This design was run with a modified .lib file in place of the original IHP SG13G2 PDK's. Gate delays, capacitances and power were changed (see the excerpt below), so these are not the results of the original IHP SG13G2. The PDK's .lef, .gds and wire RC files are unchanged.

<file path="config.mk">
export PLATFORM = ihp-sg13g2
export DESIGN_NAME = ccff_loader
export DESIGN_NICKNAME = d
export VERILOG_FILES = /design/src/rtl/ccff_loader.sv
export SDC_FILE = /design/constraint.sdc
export NUM_CORES = 1
export LEC_CHECK = 0
export BUFFER_PORTS_ARGS = -buffer_cell sg13g2_buf_2
export CELL_PAD_IN_SITES_DETAIL_PLACEMENT = 1
export CELL_PAD_IN_SITES_GLOBAL_PLACEMENT = 1
export CORE_MARGIN = 20
export CORE_UTILIZATION = 35
export CTS_BUF_LIST = sg13g2_buf_16
export DETAILED_ROUTE_END_ITERATION = 10
export LIB_FILES = /design/modified/sg13g2_stdcell_typ_1p20V_25C.lib
export PLACE_DENSITY = 0.62
export SETUP_SLACK_MARGIN = 0.2
export SLEW_MARGIN = 20
export SYNTH_ARGS = -nofsm -noshare
export SYNTH_HDL_FRONTEND = slang
export SYNTH_SLANG_ARGS = --single-unit
</file>
<file path="constraint.sdc">
create_clock -name clk -period 1.55 [get_ports clk]
set_input_delay 0.31 -clock clk [delete_from_list [all_inputs] [get_ports clk]]
set_output_delay 0.31 -clock clk [all_outputs]
set_load 0.05 [all_outputs]
</file>
<file path="src/rtl/ccff_loader.sv">
// ccff_loader: streams configuration bytes MSB-first into the fabric's
// configuration chain. It generates the prog_clk shift pulses and collects
// the bits leaving the chain tail into readback bytes.
module ccff_loader #(
   parameter int CHAIN_LEN = 1024,
   parameter int DIV       = 2
) (
   input  logic       clk,
   input  logic       reset,
   input  logic       start,
   input  logic [7:0] byte_data,
   input  logic       byte_valid,
   output logic       byte_ready,
   output logic       prog_clk,
   output logic       ccff_head,
   input  logic       ccff_tail,
   output logic       busy,
   output logic       done,
   output logic [7:0] rb_data,
   output logic       rb_valid
);

   localparam int BW = $clog2(CHAIN_LEN + 1);
   localparam int DW = (DIV > 1) ? $clog2(DIV) : 1;
   localparam logic [BW-1:0] LAST_BIT = BW'(CHAIN_LEN - 1);
   localparam logic [DW-1:0] DIV_LAST = DW'(DIV - 1);

   typedef enum logic [2:0] {
      IDLE,
      WAIT_BYTE,
      SETUP,
      HIGH,
      DONE
   } state_t;

   state_t state, state_next;

   logic [BW-1:0] bit_cnt;
   logic [DW-1:0] div_cnt;
   logic [2:0]    bit_in_byte;
   logic [6:0]    data_sr;
   logic [7:0]    rb_sr;
   logic [2:0]    rb_cnt;

   logic handshake;
   logic div_last;
   logic last_bit;

   // byte_ready is high exactly while in WAIT_BYTE, so this is the accept strobe
   assign handshake = byte_valid & byte_ready;
   assign div_last  = (div_cnt == DIV_LAST);
   assign last_bit  = (bit_cnt == LAST_BIT);

   // State register
   always_ff @(posedge clk) begin
      if (reset) begin
         state <= IDLE;
      end else begin
         state <= state_next;
      end
   end

   // Next-state logic: one prog_clk period is DIV cycles of SETUP then DIV of HIGH
   always_comb begin
      state_next = state;
      case (state)
         IDLE, DONE: begin
            if (start) state_next = WAIT_BYTE;
         end
         WAIT_BYTE: begin
            if (handshake) state_next = SETUP;
         end
         SETUP: begin
            if (div_last) state_next = HIGH;
         end
         HIGH: begin
            if (div_last) begin
               if (last_bit)                 state_next = DONE;
               else if (bit_in_byte == 3'd7) state_next = WAIT_BYTE;
               else                          state_next = SETUP;
            end
         end
         default: state_next = IDLE;
      endcase
   end

   // Registered outputs, counters, data shifter and readback capture
   always_ff @(posedge clk) begin
      if (reset) begin
         byte_ready  <= 1'b0;
         prog_clk    <= 1'b0;
         ccff_head   <= 1'b0;
         busy        <= 1'b0;
         done        <= 1'b0;
         rb_data     <= 8'h00;
         rb_valid    <= 1'b0;
         bit_cnt     <= '0;
         div_cnt     <= '0;
         bit_in_byte <= 3'd0;
         data_sr     <= 7'h00;
         rb_sr       <= 8'h00;
         rb_cnt      <= 3'd0;
      end else begin
         byte_ready <= (state_next == WAIT_BYTE);
         prog_clk   <= (state_next == HIGH);
         busy       <= (state_next inside {WAIT_BYTE, SETUP, HIGH});
         done       <= (state_next == DONE);
         rb_valid   <= 1'b0;

         if ((state == SETUP) || (state == HIGH)) begin
            div_cnt <= div_last ? '0 : div_cnt + DW'(1);
         end else begin
            div_cnt <= '0;
         end

         case (state)
            IDLE, DONE: begin
               if (start) begin
                  bit_cnt <= '0;
                  rb_sr   <= 8'h00;
                  rb_cnt  <= 3'd0;
               end
            end
            WAIT_BYTE: begin
               // ccff_head is the top bit; data_sr keeps the seven still to go
               if (handshake) begin
                  ccff_head   <= byte_data[7];
                  data_sr     <= byte_data[6:0];
                  bit_in_byte <= 3'd0;
               end
            end
            SETUP: begin
               // Sample the tail before the upcoming rising edge shifts the chain
               if (div_last) begin
                  rb_sr  <= {rb_sr[6:0], ccff_tail};
                  rb_cnt <= rb_cnt + 3'd1;
                  if (rb_cnt == 3'd7) begin
                     rb_data  <= {rb_sr[6:0], ccff_tail};
                     rb_valid <= 1'b1;
                  end
               end
            end
            HIGH: begin
               if (div_last) begin
                  bit_cnt <= bit_cnt + BW'(1);
                  if (last_bit) begin
                     // Flush a partial readback byte, left-aligned
                     if (rb_cnt != 3'd0) begin
                        rb_data  <= rb_sr << (4'd8 - {1'b0, rb_cnt});
                        rb_valid <= 1'b1;
                     end
                  end else if (bit_in_byte != 3'd7) begin
                     ccff_head   <= data_sr[6];
                     data_sr     <= {data_sr[5:0], 1'b0};
                     bit_in_byte <= bit_in_byte + 3'd1;
                  end
               end
            end
            default: ;
         endcase
      end
   end

endmodule
</file>
<file path="ihp-sg13g2_excerpts/config.mk">
# Excerpt of ihp-sg13g2/config.mk
# The design's config.mk overrides what is set with ?=.
export DONT_USE_CELLS += \
sg13g2_lgcp_1 \
sg13g2_sighold \
sg13g2_slgcp_1 \
sg13g2_dfrbp_2
export CORE_MARGIN ?= 17.5
export PLACE_DENSITY ?= 0.65
export MIN_ROUTING_LAYER    ?= Metal2
export MAX_ROUTING_LAYER    ?= Metal5
</file>
<file path="ihp-sg13g2_excerpts/tech.lef">
# Excerpt of ihp-sg13g2/lef/sg13g2_tech.lef
LAYER Metal1
  TYPE ROUTING ;
  DIRECTION HORIZONTAL ;
  PITCH 0.42 ;
  WIDTH 0.16 ;
END Metal1
LAYER Metal2
  TYPE ROUTING ;
  DIRECTION VERTICAL ;
  PITCH 0.48 ;
  WIDTH 0.20 ;
END Metal2
LAYER Metal3
  TYPE ROUTING ;
  DIRECTION HORIZONTAL ;
  PITCH 0.42 ;
  WIDTH 0.20 ;
END Metal3
LAYER Metal4
  TYPE ROUTING ;
  DIRECTION VERTICAL ;
  PITCH 0.48 ;
  WIDTH 0.20 ;
END Metal4
LAYER Metal5
  TYPE ROUTING ;
  DIRECTION HORIZONTAL ;
  PITCH 0.42 ;
  WIDTH 0.20 ;
END Metal5
# Excerpt of ihp-sg13g2/lef/sg13g2_stdcell.lef
SITE CoreSite
  CLASS CORE ;
  SIZE 0.48 BY 3.78 ;
END CoreSite
</file>
<file path="ihp-sg13g2_excerpts/setRC.tcl">
# Excerpt of ihp-sg13g2/setRC.tcl
# Resistance in kohm and capacitance in pF, per um of wire. Final timing uses extracted values instead.
set_layer_rc -layer Metal2 -resistance 2.53519E-03 -capacitance 1.69121E-04
set_layer_rc -layer Metal3 -resistance 1.54329E-03 -capacitance 1.82832E-04
set_layer_rc -layer Metal4 -resistance 6.31424E-04 -capacitance 1.66454E-04
set_layer_rc -layer Metal5 -resistance 6.84051E-04 -capacitance 8.57431E-05
set_wire_rc -signal -resistance 2.07259E-03 -capacitance 1.73072E-04
set_wire_rc -clock -resistance 2.48603E-03 -capacitance 1.44812E-04
</file>
<file path="ihp-sg13g2_excerpts/modified/cells.lib">
/* Modified .lib (not the original IHP SG13G2 values) */
/* An excerpt, not the whole library; the values are the modified ones that the flow read. Cells:
   for some kinds of gate, the type with the most instances after synthesis (run 1). It also covers
   part of the worst setup path after layout (run 1). Some of that path's arcs have their delay
   table, with only the index points near the path's slews and loads. Further tables are examples,
   with their first few index points only. Everything else is left out. */
/* /design/modified/sg13g2_stdcell_typ_1p20V_25C.lib (modified) */
library (sg13g2_stdcell_typ_1p20V_25C) {
  delay_model : table_lookup;
  capacitive_load_unit (1,pf);
  leakage_power_unit : "1pW";
  time_unit : "1ns";
  voltage_unit : "1V";
  input_threshold_pct_fall : 50;
  input_threshold_pct_rise : 50;
  nom_voltage : 1.2;
  output_threshold_pct_fall : 50;
  output_threshold_pct_rise : 50;
  slew_lower_threshold_pct_fall : 20;
  slew_lower_threshold_pct_rise : 20;
  slew_upper_threshold_pct_fall : 80;
  slew_upper_threshold_pct_rise : 80;
  power_lut_template (POWER_7x7ds1) {
    variable_1 : input_transition_time;
    variable_2 : total_output_net_capacitance;
  }
  lu_table_template (TIMING_DELAY_7x7ds1) {
    variable_1 : input_net_transition;
    variable_2 : total_output_net_capacitance;
  }
  power_lut_template (passive_POWER_7x1ds1) {
    variable_1 : input_transition_time;
  }
  cell (sg13g2_a21oi_1) {
    area : 9.072;
    cell_leakage_power : 77.8444;
    pin (Y) {
      direction : "output";
      function : "!((A1*A2)+B1)";
      timing () {
        related_pin : "A1";
        timing_sense : negative_unate;
        timing_type : combinational;
        cell_fall (TIMING_DELAY_7x7ds1) {
          index_1 ("0.0186, 0.0966");
          index_2 ("0.001, 0.0234, 0.039");
          values ( \
            "0.0458052, 0.155761, 0.230031", \
            "0.0796138, 0.204493, 0.279434" \
          );
        }
      }
      internal_power () {
        related_pin : "B1";
        rise_power (POWER_7x7ds1) {
          index_1 ("0.0186, 0.0966, 0.174");
          index_2 ("0.001, 0.0234");
          values ( \
            "0.00112444, 0.00134879", \
            "0.00109463, 0.00122401", \
            "0.00117185, 0.00118562" \
          );
        }
      }
    }
    pin (A1) {
      direction : "input";
      capacitance : 0.00367698;
      rise_capacitance : 0.00364282;
      fall_capacitance : 0.00371114;
    }
    pin (A2) {
      direction : "input";
      capacitance : 0.00372038;
      rise_capacitance : 0.0037769;
      fall_capacitance : 0.00366386;
    }
    pin (B1) {
      direction : "input";
      capacitance : 0.00351151;
      rise_capacitance : 0.00359754;
      fall_capacitance : 0.0034255;
    }
  }
  cell (sg13g2_and2_1) {
    area : 9.072;
    cell_leakage_power : 92.1987;
    pin (X) {
      direction : "output";
      function : "(A*B)";
      timing () {
        related_pin : "A";
        timing_sense : positive_unate;
        timing_type : combinational;
        cell_rise (TIMING_DELAY_7x7ds1) {
          index_1 ("0.0186, 0.0966, 0.174");
          index_2 ("0.001, 0.0234, 0.039");
          values ( \
            "0.0464082, 0.0945574, 0.125149", \
            "0.068941, 0.117772, 0.14831", \
            "0.0837277, 0.133136, 0.163834" \
          );
        }
      }
    }
    pin (A) {
      direction : "input";
      capacitance : 0.0031782;
      rise_capacitance : 0.00318046;
      fall_capacitance : 0.00317593;
    }
    pin (B) {
      direction : "input";
      capacitance : 0.00317015;
      rise_capacitance : 0.00323687;
      fall_capacitance : 0.00310343;
    }
  }
  cell (sg13g2_buf_1) {
    area : 7.2576;
    cell_leakage_power : 118.039;
    pin (X) {
      direction : "output";
      function : "A";
    }
    pin (A) {
      direction : "input";
      capacitance : 0.00244446;
      rise_capacitance : 0.00247615;
      fall_capacitance : 0.00241277;
    }
  }
  cell (sg13g2_buf_2) {
    area : 9.072;
    pin (X) {
      direction : "output";
      function : "A";
      timing () {
        related_pin : "A";
        timing_sense : positive_unate;
        timing_type : combinational;
        cell_rise (TIMING_DELAY_7x7ds1) {
          index_1 ("0.0966, 0.174, 0.3294");
          index_2 ("0.001, 0.0468");
          values ( \
            "0.0813523, 0.143309", \
            "0.102428, 0.165673", \
            "0.132929, 0.199854" \
          );
        }
      }
    }
    pin (A) {
      direction : "input";
      capacitance : 0.0028288;
      rise_capacitance : 0.00287604;
      fall_capacitance : 0.00278156;
    }
  }
  cell (sg13g2_dfrbpq_1) {
    area : 48.9888;
    cell_leakage_power : 469.675;
    pin (Q) {
      direction : "output";
      function : "IQ";
      timing () {
        related_pin : "CLK";
        timing_sense : non_unate;
        timing_type : rising_edge;
        cell_rise (TIMING_DELAY_7x7ds1) {
          index_1 ("0.0186, 0.0966");
          index_2 ("0.0234, 0.039");
          values ( \
            "0.214909, 0.256926", \
            "0.251911, 0.29404" \
          );
        }
      }
    }
    pin (CLK) {
      direction : "input";
      capacitance : 0.00252041;
      rise_capacitance : 0.00270211;
      fall_capacitance : 0.00230842;
      internal_power () {
        rise_power (passive_POWER_7x1ds1) {
          index_1 ("0.0186, 0.0966");
          values ( \
            "0.00983165, 0.00948784" \
          );
        }
      }
    }
    pin (D) {
      direction : "input";
      capacitance : 0.00129185;
      rise_capacitance : 0.00128267;
      fall_capacitance : 0.00130105;
    }
    pin (RESET_B) {
      direction : "input";
      capacitance : 0.00462886;
      rise_capacitance : 0.0046379;
      fall_capacitance : 0.00462133;
    }
    ff (IQ,IQN) {
      clear : "RESET_B'";
      clocked_on : "CLK";
      next_state : "D";
    }
  }
  cell (sg13g2_inv_1) {
    area : 5.4432;
    cell_leakage_power : 61.1131;
    pin (Y) {
      direction : "output";
      function : "!(A)";
      timing () {
        related_pin : "A";
        timing_sense : negative_unate;
        timing_type : combinational;
        cell_rise (TIMING_DELAY_7x7ds1) {
          index_1 ("0.0186, 0.0966");
          index_2 ("0.001, 0.0234");
          values ( \
            "0.0152179, 0.0628237", \
            "0.0294767, 0.0942605" \
          );
        }
      }
    }
    pin (A) {
      direction : "input";
      capacitance : 0.00255203;
      rise_capacitance : 0.00259809;
      fall_capacitance : 0.00250598;
    }
  }
  cell (sg13g2_mux2_1) {
    area : 18.144;
    cell_leakage_power : 177.364;
    pin (X) {
      direction : "output";
      function : "(!S*A0)+(S*A1)";
      timing () {
        related_pin : "A0";
        timing_sense : positive_unate;
        timing_type : combinational;
        cell_rise (TIMING_DELAY_7x7ds1) {
          index_1 ("0.0186, 0.0966");
          index_2 ("0.001, 0.0234, 0.039");
          values ( \
            "0.0575442, 0.108982, 0.141314", \
            "0.0834113, 0.135091, 0.167494" \
          );
        }
      }
    }
    pin (A0) {
      direction : "input";
      capacitance : 0.00339227;
      rise_capacitance : 0.00344407;
      fall_capacitance : 0.00334046;
    }
    pin (A1) {
      direction : "input";
      capacitance : 0.00351922;
      rise_capacitance : 0.00357082;
      fall_capacitance : 0.00346763;
    }
    pin (S) {
      direction : "input";
      capacitance : 0.00616138;
      rise_capacitance : 0.00621784;
      fall_capacitance : 0.00610492;
    }
  }
  cell (sg13g2_nand2_1) {
    area : 7.2576;
    cell_leakage_power : 63.3716;
    pin (Y) {
      direction : "output";
      function : "!(A*B)";
    }
    pin (A) {
      direction : "input";
      capacitance : 0.00337654;
      rise_capacitance : 0.00342534;
      fall_capacitance : 0.00332774;
    }
    pin (B) {
      direction : "input";
      capacitance : 0.0034844;
      rise_capacitance : 0.00362236;
      fall_capacitance : 0.00334643;
    }
  }
  cell (sg13g2_nand2b_1) {
    area : 9.072;
    pin (Y) {
      direction : "output";
      function : "!(!A_N*B)";
      timing () {
        related_pin : "A_N";
        timing_sense : positive_unate;
        timing_type : combinational;
        cell_rise (TIMING_DELAY_7x7ds1) {
          index_1 ("0.0186, 0.0966, 0.174");
          index_2 ("0.001, 0.0234");
          values ( \
            "0.0635497, 0.143427", \
            "0.104238, 0.184812", \
            "0.1299, 0.21121" \
          );
        }
      }
    }
    pin (A_N) {
      direction : "input";
      capacitance : 0.00262335;
      rise_capacitance : 0.00265836;
      fall_capacitance : 0.00258834;
    }
    pin (B) {
      direction : "input";
      capacitance : 0.00353968;
      rise_capacitance : 0.00367814;
      fall_capacitance : 0.00340124;
    }
  }
  cell (sg13g2_nor3_1) {
    area : 9.072;
    cell_leakage_power : 113.15;
    pin (Y) {
      direction : "output";
      function : "!(A+B+C)";
      timing () {
        related_pin : "A";
        timing_sense : negative_unate;
        timing_type : combinational;
        cell_rise (TIMING_DELAY_7x7ds1) {
          index_1 ("0.0186, 0.0966, 0.174");
          index_2 ("0.001, 0.0234, 0.039");
          values ( \
            "0.0514336, 0.184653, 0.276135", \
            "0.0685678, 0.202999, 0.294768", \
            "0.0789736, 0.217538, 0.30945" \
          );
        }
      }
      internal_power () {
        related_pin : "C";
        rise_power (POWER_7x7ds1) {
          index_1 ("0.0186, 0.0966, 0.174");
          index_2 ("0.001, 0.0234");
          values ( \
            "0.0018361, 0.00203807", \
            "0.00175266, 0.00190547", \
            "0.00182546, 0.001871" \
          );
        }
      }
    }
    pin (A) {
      direction : "input";
      capacitance : 0.00325186;
      rise_capacitance : 0.00320774;
      fall_capacitance : 0.00329597;
    }
    pin (B) {
      direction : "input";
      capacitance : 0.00326404;
      rise_capacitance : 0.00325366;
      fall_capacitance : 0.00327443;
    }
    pin (C) {
      direction : "input";
      capacitance : 0.00313066;
      rise_capacitance : 0.00321427;
      fall_capacitance : 0.00304705;
    }
  }
  cell (sg13g2_o21ai_1) {
    area : 9.072;
    cell_leakage_power : 126.64;
    pin (Y) {
      direction : "output";
      function : "!((A1+A2)*B1)";
      timing () {
        related_pin : "A1";
        timing_sense : negative_unate;
        timing_type : combinational;
        cell_rise (TIMING_DELAY_7x7ds1) {
          index_1 ("0.0186, 0.0966");
          index_2 ("0.001, 0.0234");
          values ( \
            "0.0521364, 0.174429", \
            "0.0743717, 0.199705" \
          );
        }
      }
    }
    pin (A1) {
      direction : "input";
      capacitance : 0.00445045;
      rise_capacitance : 0.00457272;
      fall_capacitance : 0.00432817;
    }
    pin (A2) {
      direction : "input";
      capacitance : 0.00440959;
      rise_capacitance : 0.00465635;
      fall_capacitance : 0.00416283;
    }
    pin (B1) {
      direction : "input";
      capacitance : 0.00423671;
      rise_capacitance : 0.0043555;
      fall_capacitance : 0.00411792;
    }
  }
  cell (sg13g2_or4_1) {
    area : 14.5152;
    cell_leakage_power : 115.421;
    pin (X) {
      direction : "output";
      function : "(A+B+C+D)";
      timing () {
        related_pin : "C";
        timing_sense : positive_unate;
        timing_type : combinational;
        cell_fall (TIMING_DELAY_7x7ds1) {
          index_1 ("0.0186, 0.0966, 0.174");
          index_2 ("0.001, 0.0234, 0.039");
          values ( \
            "0.171225, 0.260463, 0.303512", \
            "0.197621, 0.287517, 0.330391", \
            "0.219628, 0.310404, 0.35333" \
          );
        }
      }
    }
    pin (A) {
      direction : "input";
      capacitance : 0.00225143;
      rise_capacitance : 0.00226289;
      fall_capacitance : 0.00223997;
    }
    pin (B) {
      direction : "input";
      capacitance : 0.00217252;
      rise_capacitance : 0.00220306;
      fall_capacitance : 0.00214199;
    }
    pin (C) {
      direction : "input";
      capacitance : 0.00214402;
      rise_capacitance : 0.00218837;
      fall_capacitance : 0.00209968;
    }
    pin (D) {
      direction : "input";
      capacitance : 0.00207259;
      rise_capacitance : 0.00216332;
      fall_capacitance : 0.00198187;
    }
  }
  cell (sg13g2_tiehi) {
    area : 7.2576;
    cell_leakage_power : 70.26;
    pin (L_HI) {
      direction : "output";
      function : "1";
    }
  }
  cell (sg13g2_xnor2_1) {
    area : 14.5152;
    cell_leakage_power : 149.971;
    pin (Y) {
      direction : "output";
      function : "!(A^B)";
      timing () {
        related_pin : "A";
        timing_sense : non_unate;
        timing_type : combinational;
        cell_rise (TIMING_DELAY_7x7ds1) {
          index_1 ("0.0186, 0.0966");
          index_2 ("0.001, 0.0234, 0.039");
          values ( \
            "0.0462367, 0.158453, 0.234895", \
            "0.0696471, 0.185796, 0.262547" \
          );
        }
      }
    }
    pin (A) {
      direction : "input";
      capacitance : 0.00742076;
      rise_capacitance : 0.00746457;
      fall_capacitance : 0.00737695;
    }
    pin (B) {
      direction : "input";
      capacitance : 0.00671657;
      rise_capacitance : 0.00674469;
      fall_capacitance : 0.00668845;
    }
  }
}
</file>
(results with the modified .lib)
# Word level (Yosys, flattened, before mapping)

Index checks and enable logic that the tools add are counted.
W data, S select, Z words.

Add/sub/neg operators: 5
Multipliers: 0
Div/mod/pow operators: 0
$lt $le $gt $ge: 0
Eq/ne operators: 21
Shifts and indexed selects: 1
Muxes and demuxes: 43
Bitwise operators: 2
Reduce and logical (&&, ||, !) cells: 14

Operators with widths:

| operator                | count |
|---|---|
| $mux W8                 | 7 |
| $mux W3                 | 11 |
| $pmux W8 S2             | 2 |
| $mux W7                 | 4 |
| $mux W11                | 2 |
| $pmux W11 S2            | 1 |
| $pmux W7 S2             | 1 |
| $eq A3 B2 Y1 const B    | 4 |
| $eq A3 B3 Y1 const B    | 4 |
| $ne A2 B2 Y1 const B    | 6 |
| $pmux W3 S2             | 2 |
| $pmux W3 S4             | 1 |
| $add A11 B1 Y11 const B | 1 |
| $eq A11 B10 Y1 const B  | 1 |
| $mux W1                 | 9 |
| $reduce_bool A2 Y1      | 4 |
| $shl A8 B4 Y8           | 1 |
| $add A3 B1 Y3 const B   | 2 |
| $eq A3 B1 Y1 const B    | 2 |
| $ne A2 B1 Y1 const B    | 3 |
| $reduce_and A3 Y1       | 2 |
| $reduce_and A6 Y1       | 1 |
| $reduce_bool A3 Y1      | 2 |
| $reduce_and A5 Y1       | 1 |
| 11 further kinds        | 12 |

Register bits after elaboration: 50
Latch bits: 0
RAM bits: 0
Bits in read-only memories: 0
Output and inout bits: 14
Word-level logic and storage cells: 100
Memories: 0

# Logic depth before layout (Yosys ltp)

Gate-level depths: netlist (run 1).

Depth in word-level cells: 7
Depth in mapped cells: 8
Gate-level depth less buffers: 5

# Worst setup path after synthesis (run 1)

No wires, ideal clock.

Path type: reg2reg
From: reg state[2]
To: reg rb_data[6]
Arrival: 1,187 ps
Required time: 1,433 ps
Setup slack: 247 ps
Cell stages (with the launch flop): 7
Buffers on the path: 1
Clock period less this slack: 1,303 ps
Cell sequence: dfrbpq_1 nand3b_1 or4_1 a21oi_2 buf_2 and4_1 nor3_1

Cells in the longest elaborated chain, start to end: 3

RTL lines:

| element                                                     | line | RTL |
|---|---|---|
| start: declaration                                          | 36   | `state_t state, state_next;` |
| start signal: assignment                                    | 59   | `state <= state_next;` |
| $eq A3 B2 Y1                                                | 116  | `case (state)` |
| $ne A2 B1 Y1 (no source line), or another cell as far along | --   |  |
| $reduce_and A6 Y1 (no source line)                          | --   |  |
| end signal: assignment                                      | 138  | `rb_data <= {rb_sr[6:0], ccff_tail};` |
| end signal: assignment                                      | 149  | `rb_data <= rb_sr << (4'd8 - {1'b0, rb_cnt});` |
| end: declaration                                            | 19   | `output logic [7:0] rb_data,` |

Parallel ways exist; a longest one is shown, timed or not.
A chain may end at the register's enable or synchronous reset.

# Worst setup path after layout (run 1)

From: reg bit_cnt[5]
To: reg rb_data[1]

Cells in the longest elaborated chain, start to end: 3

RTL lines:

| element                            | line | RTL |
|---|---|---|
| start: declaration                 | 38   | `logic [BW-1:0] bit_cnt;` |
| start signal: assignment           | 145  | `bit_cnt <= bit_cnt + BW'(1);` |
| $eq A11 B10 Y1                     | 52   | `assign last_bit = (bit_cnt == LAST_BIT);` |
| $ne A2 B2 Y1 (no source line)      | --   |  |
| $reduce_and A6 Y1 (no source line) | --   |  |

Every way passes these cells.

# The excerpt's cells in the synthesized netlist (run 1)

Cells by type:

| cell                          | count | area of all instances (um2) |
|---|---|---|
| dfrbpq_1                      | 48    | 2,351.5 |
| a21oi_1                       | 35    | 317.5 |
| nor3_1                        | 30    | 272.2 |
| o21ai_1                       | 19    | 172.4 |
| nand2_1                       | 19    | 137.9 |
| buf_1                         | 17    | 123.4 |
| inv_1                         | 11    | 59.9 |
| and2_1                        | 10    | 90.7 |
| mux2_1                        | 9     | 163.3 |
| nand2b_1                      | 8     | 72.6 |
| or4_1                         | 4     | 58.1 |
| buf_2                         | 4     | 36.3 |
| xnor2_1                       | 3     | 43.5 |
| tiehi                         | 1     | 7.3 |
| types not in the excerpt (16) | 111   | 1,186.2 |
| total                         | 329   | 5,092.6 |

# Worst setup path after layout (run 1), arc by arc

Loads are pin plus wire capacitance. Wire resistance can move a delay away from a plain table lookup.

Path type: reg2reg
Clock arrival at the launching flip-flop: 0.1393 ns

Arcs:

| cell     | pins     | edges        | wire delay to the input (ns) | input transition (ns) | fanout | output load (pF) | cell delay (ns) |
|---|---|---|---|---|---|---|---|
| dfrbpq_1 | CLK to Q | rise to rise | 0.0000                       | 0.0192                | 6      | 0.0268           | 0.2242 |
| nand3_1  | C to Y   | rise to fall | 0.0003                       | 0.1110                | 3      | 0.0120           | 0.1905 |
| or4_1    | C to X   | fall to fall | 0.0001                       | 0.1502                | 2      | 0.0134           | 0.2628 |
| buf_1    | A to X   | fall to fall | 0.0003                       | 0.0779                | 1      | 0.0085           | 0.0839 |
| a21oi_2  | A1 to Y  | fall to rise | 0.0001                       | 0.0318                | 5      | 0.0243           | 0.1350 |
| buf_2    | A to X   | rise to rise | 0.0004                       | 0.1450                | 4      | 0.0206           | 0.1212 |
| nand2b_1 | A_N to Y | rise to rise | 0.0003                       | 0.0481                | 1      | 0.0046           | 0.0916 |
| a21oi_1  | A1 to Y  | rise to fall | 0.0000                       | 0.0425                | 1      | 0.0018           | 0.0601 |

Arrival: 1.3101 ns
Required time: 1.5684 ns
Setup slack: 0.2583 ns

(results with the modified .lib)
==> run metrics, run 1 <==
num rows=31; worst vdd ir=4.94 mV; total power=2.61 mW; ant diodes=0; die footprint=25800 um^2; most frequent cells in the layout=tiehi (48), dfrbpq_1 (47), a21oi_1 (34), buf_2 (34), buf_1 (31); P_sw=0.488 mW; Bufs on Longest Clock Path=2; max-fanout violation count=0; min cycle time layout=1290 ps; Placer Congestion=0.456; via-per-instance ratio=5.89; Max Freq=0.774 GHz; status=finished, final reports clean; Post-DP HPWL=7.74 mm; placed cell count=412; DR WL/cell=23.3 um; worst hold path class=register to register; top-level I/O count=27; Total Wirelength=9.98 mm; Starting DRT DRC Count=78; Clk pwr share=0.363; Sequential Power Share=0.587; largest net degree at the start of global routing=9; Cell variety after synth=30; Die Y=161 um; number of global-route vias before repair=2657; synth-to-layout area growth=22.2%; worst setup margin=258 ps; cts bufs inserted=9; Post-Route Utilization=0.443; Required @ worst endpoint=1570 ps; Reg clk slew, reported paths=20 ps; post-synthesis cell area=5090 um^2; Sw Share=0.187; GR Overflow Total=0; total number of H-tree levels=3; synthesized instance count=329; CTS tree=built; Die Wd=161 um; syn_area_per_cell=15.5 um^2; Setup Crit Path Kind=register to register; Slew HR=0.841; # Taps=0; # setup viols final=0; ANT nets after route=0; final worst-path cycle share=0.833; Fillers=994; Pre-antenna DRT Iters=4; DRC violations left=0; P_leak=559 nW; Worst Path Arrival=1310 ps; Fin Setup TNS=0 ps; Port Buffers=26; unrepaired setup endpoints after global routing=true; Initial Util=0.362; #FFs+latches synth=48; Hold Vio Cnt, Final=0; Max Fanout on Critical Path=6; worst slack, placed=208 ps; Post-Layout Cell Count=428; first-pass GRT wire length=16.6 mm; clk sink count=48; Reg2Reg Depth=7; CTS Hold Bufs=0; post-synthesis sequential area ratio=0.462; commonest non-fill, non-tap cell in the layout=tiehi; startpoint class of the critical path=register; combinational share of power=0.050; Final Max Slew Viols=0; worst skew pair latency=140 ps; max-cap violation count=0; antenna violations before repair=0; Final Skew=4.75 ps; clock root cell=buf_16; PD cells=420 nW/um^2; Global Route Usage Sum=0.0546; layout net count=443; CP endpoint kind=register; top_reg_cell synth=dfrbpq_1; Synth Warn #=1; DR vias=2520; Worst Max-Slew Pin Slew=399 ps; Core Area=14100 um^2; hold-critical path depth=2; Int Power=2.13 mW; fraction of layout cells with a size suffix above 1=0.117
[kinds of logic after synthesis]
logic type,synth area share
AO/OA/AOI/OAI,0.141
multiplexers,0.0545
flip-flops,0.462
AND/OR/NAND/NOR,0.281
XOR/XNOR,0.0143
buffers and inverters,0.0460
other,0.00143
[final timing paths]
check                                        startpoint                 endpoint  slack, ps
worst max-delay path            bit_cnt[5]$_SDFFE_PP0P_  rb_data[1]$_SDFFE_PP0P_        260
worst max register to register  bit_cnt[5]$_SDFFE_PP0P_  rb_data[1]$_SDFFE_PP0P_        260
worst min register to register  rb_data[4]$_SDFFE_PP0P_  rb_data[4]$_SDFFE_PP0P_        270
worst min-delay path            rb_data[4]$_SDFFE_PP0P_  rb_data[4]$_SDFFE_PP0P_        270
[area by class of cell]
cell class / instances / area (um^2) / share of cell area
Timing Repair Buffer: 65 / 533 / 0.0857
Tie cell: 48 / 348 / 0.0560
Inverter: 11 / 59.9 / 0.00962
Sequential cell: 48 / 2350 / 0.378
Multi-Input combinational cell: 247 / 2520 / 0.405
Clock buffer: 9 / 408 / 0.0656
[through the flow]
stage / instance area (um^2) / hold slack [ps]
3_3_place_gp: 5730 / 258
3_5_place_dp: 5730 / 261
4_1_cts: 6140 / 267
6_report: 6230 / 267
2_1_floorplan: 5430 / 264
5_1_grt: 6230 / 278
[worst max-delay path, stage by stage, from the launching register on]
cell and delay (ps):
dfrbpq_1 220, nand3_1 190, or4_1 260, buf_1 80, a21oi_2 140, buf_2 120, nand2b_1 90, a21oi_1 60
[power groups by stage]
stage / clock [mW] / sequential, mW / combinational, mW
2_1_floorplan: 0 / 1.55 / 0.0843
3_3_place_gp: 0 / 1.54 / 0.131
3_5_place_dp: 0 / 1.54 / 0.131
4_1_cts: 0.974 / 1.53 / 0.132
5_1_grt: 1.01 / 1.53 / 0.151
6_report: 0.949 / 1.53 / 0.132
[what timing repair did]
action,in CTS,in global routing
setup endpoints to repair,0,24
gates resized for setup,0,10
setup buffers,0,7
[state kept, by name (all words and copies together) (netlist names), 3 cells and up]
name	count
bit_cnt	11
bit_in_byte	3
data_sr	7
rb_cnt	3
rb_data	8
rb_sr	7
state	3
[cells in the mapped netlist (all sizes together) (9+ instances only)]
cell type | count | share of area
and2 | 10 | 0.018
nor3 | 30 | 0.053
mux2 | 9 | 0.032
nand3 | 17 | 0.030
nor2 | 30 | 0.043
buf | 22 | 0.034
o21ai | 19 | 0.034
a22oi | 11 | 0.023
nor2b | 12 | 0.021
nand2 | 19 | 0.027
a21oi | 37 | 0.068
dfrbpq | 48 | 0.46
inv | 11 | 0.012
[routing by layer]
layer,up-vias,track usage,wire [um]
Metal5,-,0,0
Metal4,0,0,69
Metal2,1151,0.137,5450
Metal1,1357,-,-
Metal3,12,0.0871,4460
(Power assumes the default switching activity.)
==> run 2, diff against run 1 <==
--- a/config.mk
+++ b/config.mk
@@ -13,7 +13,7 @@
 export CTS_BUF_LIST = sg13g2_buf_16
 export DETAILED_ROUTE_END_ITERATION = 10
 export LIB_FILES = /design/modified/sg13g2_stdcell_typ_1p20V_25C.lib
-export PLACE_DENSITY = 0.62
+export PLACE_DENSITY = 0.64
 export SETUP_SLACK_MARGIN = 0.2
 export SLEW_MARGIN = 20
 export SYNTH_ARGS = -nofsm -noshare
==> constraint.sdc (replaced) <==
create_clock -name clk -period 1.15 [get_ports clk]
set_input_delay 0.23 -clock clk [delete_from_list [all_inputs] [get_ports clk]]
set_output_delay 0.23 -clock clk [all_outputs]
set_load 0.05 [all_outputs]
(results with the modified .lib)
==> run 2 against run 1 <==
The flow now finishes with violations (setup timing); die area unchanged; global-route usage increased by 0.93 points; worst hold slack got worse by 15 ps; flip-flop and latch count did not move; sequential share of layout area fell by 5.0 points; maximum frequency increased by 5.3%; via count rose by 10%; total power rose by 39%; design area grew 16%; clock power up 39%; critical path depth grew 5.
==> run metrics, run 2 (synthesis results as in run 1) <==
status=finished with violations (was finished, final reports clean); failing checks=setup timing; Die Y=161 um (unchanged); DR vias=2776 (was 2520); reg2reg start=bit_cnt[3]$_SDFFE_PP0P_ (was bit_cnt[5]$_SDFFE_PP0P_); CTS Hold Bufs=0 (unchanged); worst r2r dst=bit_in_byte[2]$_SDFFE_PP0P_ (was rb_data[1]$_SDFFE_PP0P_); DRC violations left=0 (unchanged); layout net count=500 (was 443); cts bufs inserted=9 (unchanged); most frequent cells in the layout=buf_1 (52), buf_2 (51), tiehi (48) (was tiehi (48), dfrbpq_1 (47), a21oi_1 (34), buf_2 (34), buf_1 (31)); Port Buffers=26 (unchanged); R2R setup slack=-80 ps (was 260 ps); slowest stage cell, crit path=dfrbpq_2 (was or4_1); Hold Path End=div_cnt$_SDFF_PP0_ (was rb_data[4]$_SDFFE_PP0P_); ANT nets after route=0 (unchanged); fraction of layout cells with a size suffix above 1=0.274 (was 0.117); worst skew pair latency=140 ps (about the same); Worst Max-Slew Pin Slew=258 ps (was 399 ps); worst hold path class=primary input to register (was register to register); Starting DRT DRC Count=159 (was 78); startpoint class of the critical path=register (unchanged); CTS tree=built (unchanged); Hold Worst Slack=252 ps (was 267 ps); # setup viols final=25 (was 0); first-pass GRT wire length=19.2 mm (was 16.6 mm); worst stage delay on the critical path=180 ps (was 260 ps); worst setup margin=-76.2 ps (was 258 ps); top-level I/O count=27 (unchanged); P_leak=490 nW (was 559 nW); Total Wirelength=11.9 mm (was 9.98 mm); CP endpoint kind=register (unchanged); WP buf/inv=7 (was 2); antenna violations before repair=0 (unchanged); commonest non-fill, non-tap cell in the layout=buf_1 (was tiehi); Worst Path Arrival=1260 ps (was 1310 ps); Hold Vio Cnt, Final=0 (unchanged); # Taps=0 (unchanged); Reg clk slew, reported paths=20 ps (about the same); DR WL/cell=24.2 um (was 23.3 um); Global Route Usage Sum=0.0639 (was 0.0546); Pre-antenna DRT Iters=4 (unchanged); Setup Crit Path Kind=register to register (unchanged); Reg2Reg Depth=12 (was 7); Fin Setup TNS=-1280 ps (was 0 ps); die footprint=25800 um^2 (unchanged); hold-critical path depth=2 (unchanged); Max Freq=0.815 GHz (was 0.774 GHz); PD cells=504 nW/um^2 (was 420 nW/um^2); Cell Chain, Critical Path=nand4_1 > buf_2 > buf_1 > buf_1 > buf_2 > nor4_2 > buf_2 > a221oi_1 > buf_4 > buf_8 > a21oi_2 > nor2b_1 (was nand3_1 > or4_1 > buf_1 > a21oi_2 > buf_2 > nand2b_1 > a21oi_1); largest registers=bit_cnt x11, rb_data x8 (unchanged); Placement Cell Area=6120 um^2 (was 5730 um^2); Post-Route Utilization=0.513 (was 0.443); largest net degree at the start of global routing=9 (unchanged); cell area after layout=7220 um^2 (was 6230 um^2); Final Max Slew Viols=0 (unchanged); max-cap violation count=0 (unchanged); clock root cell=buf_16 (unchanged); largest reg by FF count=bit_cnt (unchanged); Core Area=14100 um^2 (unchanged); Multi-input gate area=2740 um^2 (was 2520 um^2); final worst-path cycle share=1.07 (was 0.833); max-fanout violation count=0 (unchanged); Max Fanout on Critical Path=8 (was 6); Worst path most repeated cell=buf_2; unrepaired setup endpoints after global routing=true (unchanged); delay-heaviest family, CP=buffers and inverters (was simple AND/OR/NAND/NOR gates); worst slack, placed=-113 ps (was 208 ps); ant diodes=0 (unchanged); Final Skew=2.62 ps (was 4.75 ps); max reg flops=11 (unchanged); Required @ worst endpoint=1180 ps (was 1570 ps); min cycle time layout=1230 ps (was 1290 ps); Reg area=2370 um^2 (was 2350 um^2); num rows=31 (unchanged); Placer Congestion=0.475 (was 0.456); clk sink count=48 (unchanged); number of global-route vias before repair=3016 (was 2657); Post-DP HPWL=8.57 mm (was 7.74 mm); synth-to-layout area growth=41.7% (was 22.2%); Bufs on Longest Clock Path=2 (unchanged); total number of H-tree levels=3 (unchanged); Die Wd=161 um (unchanged); HP Start=reset (was rb_data[4]$_SDFFE_PP0P_); Fillers=975 (was 994); via-per-instance ratio=5.64 (was 5.89); worst vdd ir=5.19 mV (was 4.94 mV); Initial Util=0.362 (unchanged); GR Overflow Total=0 (unchanged); Slew HR=0.897 (was 0.841)
==> run 2: power by group <==
part | switching, mW | total, mW | internal, mW
Sequential | 0.0157 | 2.07 | 2.05
Clock | 0.539 | 1.32 | 0.785
Combinational | 0.170 | 0.243 | 0.0738
==> run 2: per-layer routing <==
layer	GRT usage	wire length [um]
Metal5	0	0
Metal2	0.173	6930
Metal3	0.0924	4830
Metal4	0	140
==> run 2: how the worst max path moves through the flow <==
stage | startpoint | end | cells past startpoint | slack [ps]
2_1_floorplan | state[2]$_SDFF_PP0_ | rb_data[6]$_SDFFE_PP0P_ | 6 | -30
3_3_place_gp | bit_cnt[3]$_SDFFE_PP0P_ | rb_data[6]$_SDFFE_PP0P_ | 6 | -50
3_5_place_dp | bit_cnt[3]$_SDFFE_PP0P_ | rb_data[7]$_SDFFE_PP0P_ | 6 | -110
4_1_cts | bit_cnt[2]$_SDFFE_PP0P_ | rb_data[6]$_SDFFE_PP0P_ | 7 | -90
5_1_grt | bit_cnt[3]$_SDFFE_PP0P_ | bit_in_byte[2]$_SDFFE_PP0P_ | 12 | -140
6_report | bit_cnt[3]$_SDFFE_PP0P_ | bit_in_byte[2]$_SDFFE_PP0P_ | 12 | -80
==> run 2: metrics by stage <==
| stage | std cells | power, mW |
|---|---|---|
| 6_report | 492 | 3.64 |
| 5_1_grt | 492 | 3.76 |
| 4_1_cts | 484 | 3.65 |
| 3_5_place_dp | 447 | 2.28 |
| 3_3_place_gp | 447 | 2.27 |
| 2_1_floorplan | 376 | 2.20 |
==> run 2: final cells by class <==
| cell class | instances | area share |
|---|---|---|
| multi-input combinational | 247 | 0.380 |
| sequential | 48 | 0.328 |
| timing repair buffer | 122 | 0.173 |
| clock buffer | 9 | 0.0566 |
| tie | 48 | 0.0483 |
| inverter | 11 | 0.00830 |
| clock inverter | 7 | 0.00528 |
==> run 2: what timing repair did <==
item | 4_1_cts | 5_1_grt
setup buffers | 21 | 8
pin swaps | 55 | 26
setup endpoints to repair | 45 | 47
resized for setup | 55 | 21
endpoints found under the hold margin | 0 | 0
==> run 3, diff against run 2 <==
--- a/config.mk
+++ b/config.mk
@@ -10,7 +10,6 @@
 export CELL_PAD_IN_SITES_GLOBAL_PLACEMENT = 1
 export CORE_MARGIN = 20
 export CORE_UTILIZATION = 35
-export CTS_BUF_LIST = sg13g2_buf_16
 export DETAILED_ROUTE_END_ITERATION = 10
 export LIB_FILES = /design/modified/sg13g2_stdcell_typ_1p20V_25C.lib
 export PLACE_DENSITY = 0.64
(results with the modified .lib)
==> run 3 against run 2 <==
The run still ends with setup timing unresolved; die area is the same; total power is 19% lower; critical path depth unchanged; global-route usage shrank 0.14 points; first-iteration DRC count down 16%; critical endpoint unchanged.
==> run metrics, run 3 (synthesis results as in run 1) <==
Post-DP HPWL=8.57 mm (unchanged); most frequent cells in the layout=buf_1 (65), tiehi (48), buf_2 (46) (was buf_1 (52), buf_2 (51), tiehi (48)); Total Wirelength=11.7 mm (was 11.9 mm); Worst Max-Slew Pin Slew=215 ps (was 258 ps); Pre-antenna DRT Iters=4 (unchanged); Slew HR=0.914 (was 0.897); largest reg by FF count=bit_cnt (unchanged); failing checks=setup timing (unchanged); fraction of layout cells with a size suffix above 1=0.257 (was 0.274); worst setup margin=-112 ps (was -76.2 ps); Hold Vio Cnt, Final=0 (unchanged); Die Y=161 um (unchanged); Core Area=14100 um^2 (unchanged); unrepaired setup endpoints after global routing=true (unchanged); number of global-route vias before repair=2957 (was 3016); Worst Path Arrival=1360 ps (was 1260 ps); # Taps=0 (unchanged); Bufs on Longest Clock Path=2 (unchanged); clk sink count=48 (unchanged); Reg area=2370 um^2 (unchanged); Final Max Slew Viols=0 (unchanged); clock root cell=buf_4 (was buf_16); startpoint class of the critical path=register (unchanged); DR vias=2774 (was 2776); Setup Crit Path Kind=register to register (unchanged); Max Freq=0.793 GHz (was 0.815 GHz); min cycle time layout=1260 ps (was 1230 ps); via-per-instance ratio=5.60 (was 5.64); first-pass GRT wire length=18.7 mm (was 19.2 mm); GR Overflow Total=0 (unchanged); Die Wd=161 um (unchanged); largest net degree at the start of global routing=9 (unchanged); total number of H-tree levels=3 (unchanged); PD cells=422 nW/um^2 (was 504 nW/um^2); worst skew pair latency=210 ps (was 140 ps); status=finished with violations (unchanged); DRC violations left=0 (unchanged); largest registers=bit_cnt x11, rb_data x8 (unchanged); die footprint=25800 um^2 (unchanged); Final Skew=8.66 ps (was 2.62 ps); Placer Congestion=0.475 (unchanged); cts bufs inserted=9 (unchanged); Starting DRT DRC Count=133 (was 159); Required @ worst endpoint=1250 ps (was 1180 ps); layout net count=503 (was 500); worst vdd ir=4.44 mV (was 5.19 mV); Fin Setup TNS=-1510 ps (was -1280 ps); final worst-path cycle share=1.10 (was 1.07); antenna violations before repair=0 (unchanged); max reg flops=11 (unchanged); top-level I/O count=27 (unchanged); num rows=31 (unchanged); wl on Metal2=6.98 mm (was 6.93 mm); commonest non-fill, non-tap cell in the layout=buf_1 (unchanged); P_leak=496 nW (was 490 nW); Reg clk slew, reported paths=50 ps (was 20 ps); Global Route Usage Sum=0.0625 (was 0.0639); total power=2.94 mW (was 3.64 mW); Cell Chain, Critical Path=nand4_1 > buf_2 > buf_1 > buf_1 > buf_2 > nor4_2 > buf_2 > a221oi_1 > buf_4 > buf_8 > a21oi_2 > nor2b_1 (unchanged); synth-to-layout area growth=36.7% (was 41.7%); routed wl Metal3=4.66 mm (was 4.83 mm); DR WL/cell=23.7 um (was 24.2 um); Worst path most repeated cell=buf_2 (unchanged); worst slack, placed=-113 ps (unchanged); Metal4 routed WL=101 um (was 140 um); slowest stage cell, crit path=dfrbpq_2 (unchanged); CTS Hold Bufs=0 (unchanged); Port Buffers=26 (unchanged); worst stage delay on the critical path=190 ps (was 180 ps); worst hold path class=primary input to register (unchanged); Initial Util=0.362 (unchanged); Max Fanout on Critical Path=8 (unchanged); max-fanout violation count=0 (unchanged); Fillers=1006 (was 975); # setup viols final=25 (unchanged); Multi-input gate area=2710 um^2 (was 2740 um^2); ant diodes=0 (unchanged); CP endpoint kind=register (unchanged); max-cap violation count=0 (unchanged); ANT nets after route=0 (unchanged); CTS tree=built (unchanged)
[run 3: per-stage QoR]
step           hold slack, ps  instances  cell area (um^2)   util
6_report                  173        495              6960  0.495
5_1_grt                   152        495              6960  0.495
4_1_cts                   166        481              6660  0.474
3_5_place_dp              258        447              6120  0.435
3_3_place_gp              259        447              6120  0.435
2_1_floorplan             264        376              5510      -
[run 3: power by group]
| group | internal (mW) | switching [mW] |
|---|---|---|
| logic | 0.0808 | 0.169 |
| clock network | 0.243 | 0.390 |
| registers | 2.04 | 0.0163 |
| total | 2.36 | 0.575 |
[run 3: worst paths after layout]
check                                from                           to  cells after the start  slack, ps
setup / recovery  bit_cnt[3]$_SDFFE_PP0P_  bit_in_byte[2]$_SDFFE_PP0P_                     12       -110
setup reg to reg  bit_cnt[3]$_SDFFE_PP0P_  bit_in_byte[2]$_SDFFE_PP0P_                     12       -110
hold reg to reg   rb_data[6]$_SDFFE_PP0P_      rb_data[6]$_SDFFE_PP0P_                      2        270
hold / removal                      reset           div_cnt$_SDFF_PP0_                      2        170
[run 3: per-layer routing]
layer,share of wire,vias up,global-route usage
Metal1,-,1494,-
Metal2,0.59,1259,0.166
Metal3,0.40,21,0.0928
Metal4,0.0086,0,0
Metal5,0,-,0
[run 3: cell type report]
| type | count | area share |
|---|---|---|
| tie cells | 48 | 0.0500 |
| multi-input cells | 247 | 0.389 |
| clock buffers | 16 | 0.0261 |
| repair buffers | 125 | 0.186 |
| inverters | 11 | 0.00860 |
| flip-flops and latches | 48 | 0.340 |
[run 3: worst max-delay path, delay by kind of cell (launching register included)]
family	cells	cell delay (ps)
buffers and inverters	7	600
and+or+nand+nor	3	210
DFF	1	190
AOI/OAI and AO/OA	2	160
[run 3: what timing repair did]
| item | in CTS | in global routing |
|---|---|---|
| resized for setup | 42 | 28 |
| cloned | 0 | 0 |
| endpoints found under the setup margin | 46 | 47 |
| setup buffers | 18 | 14 |
| pin swaps | 35 | 26 |
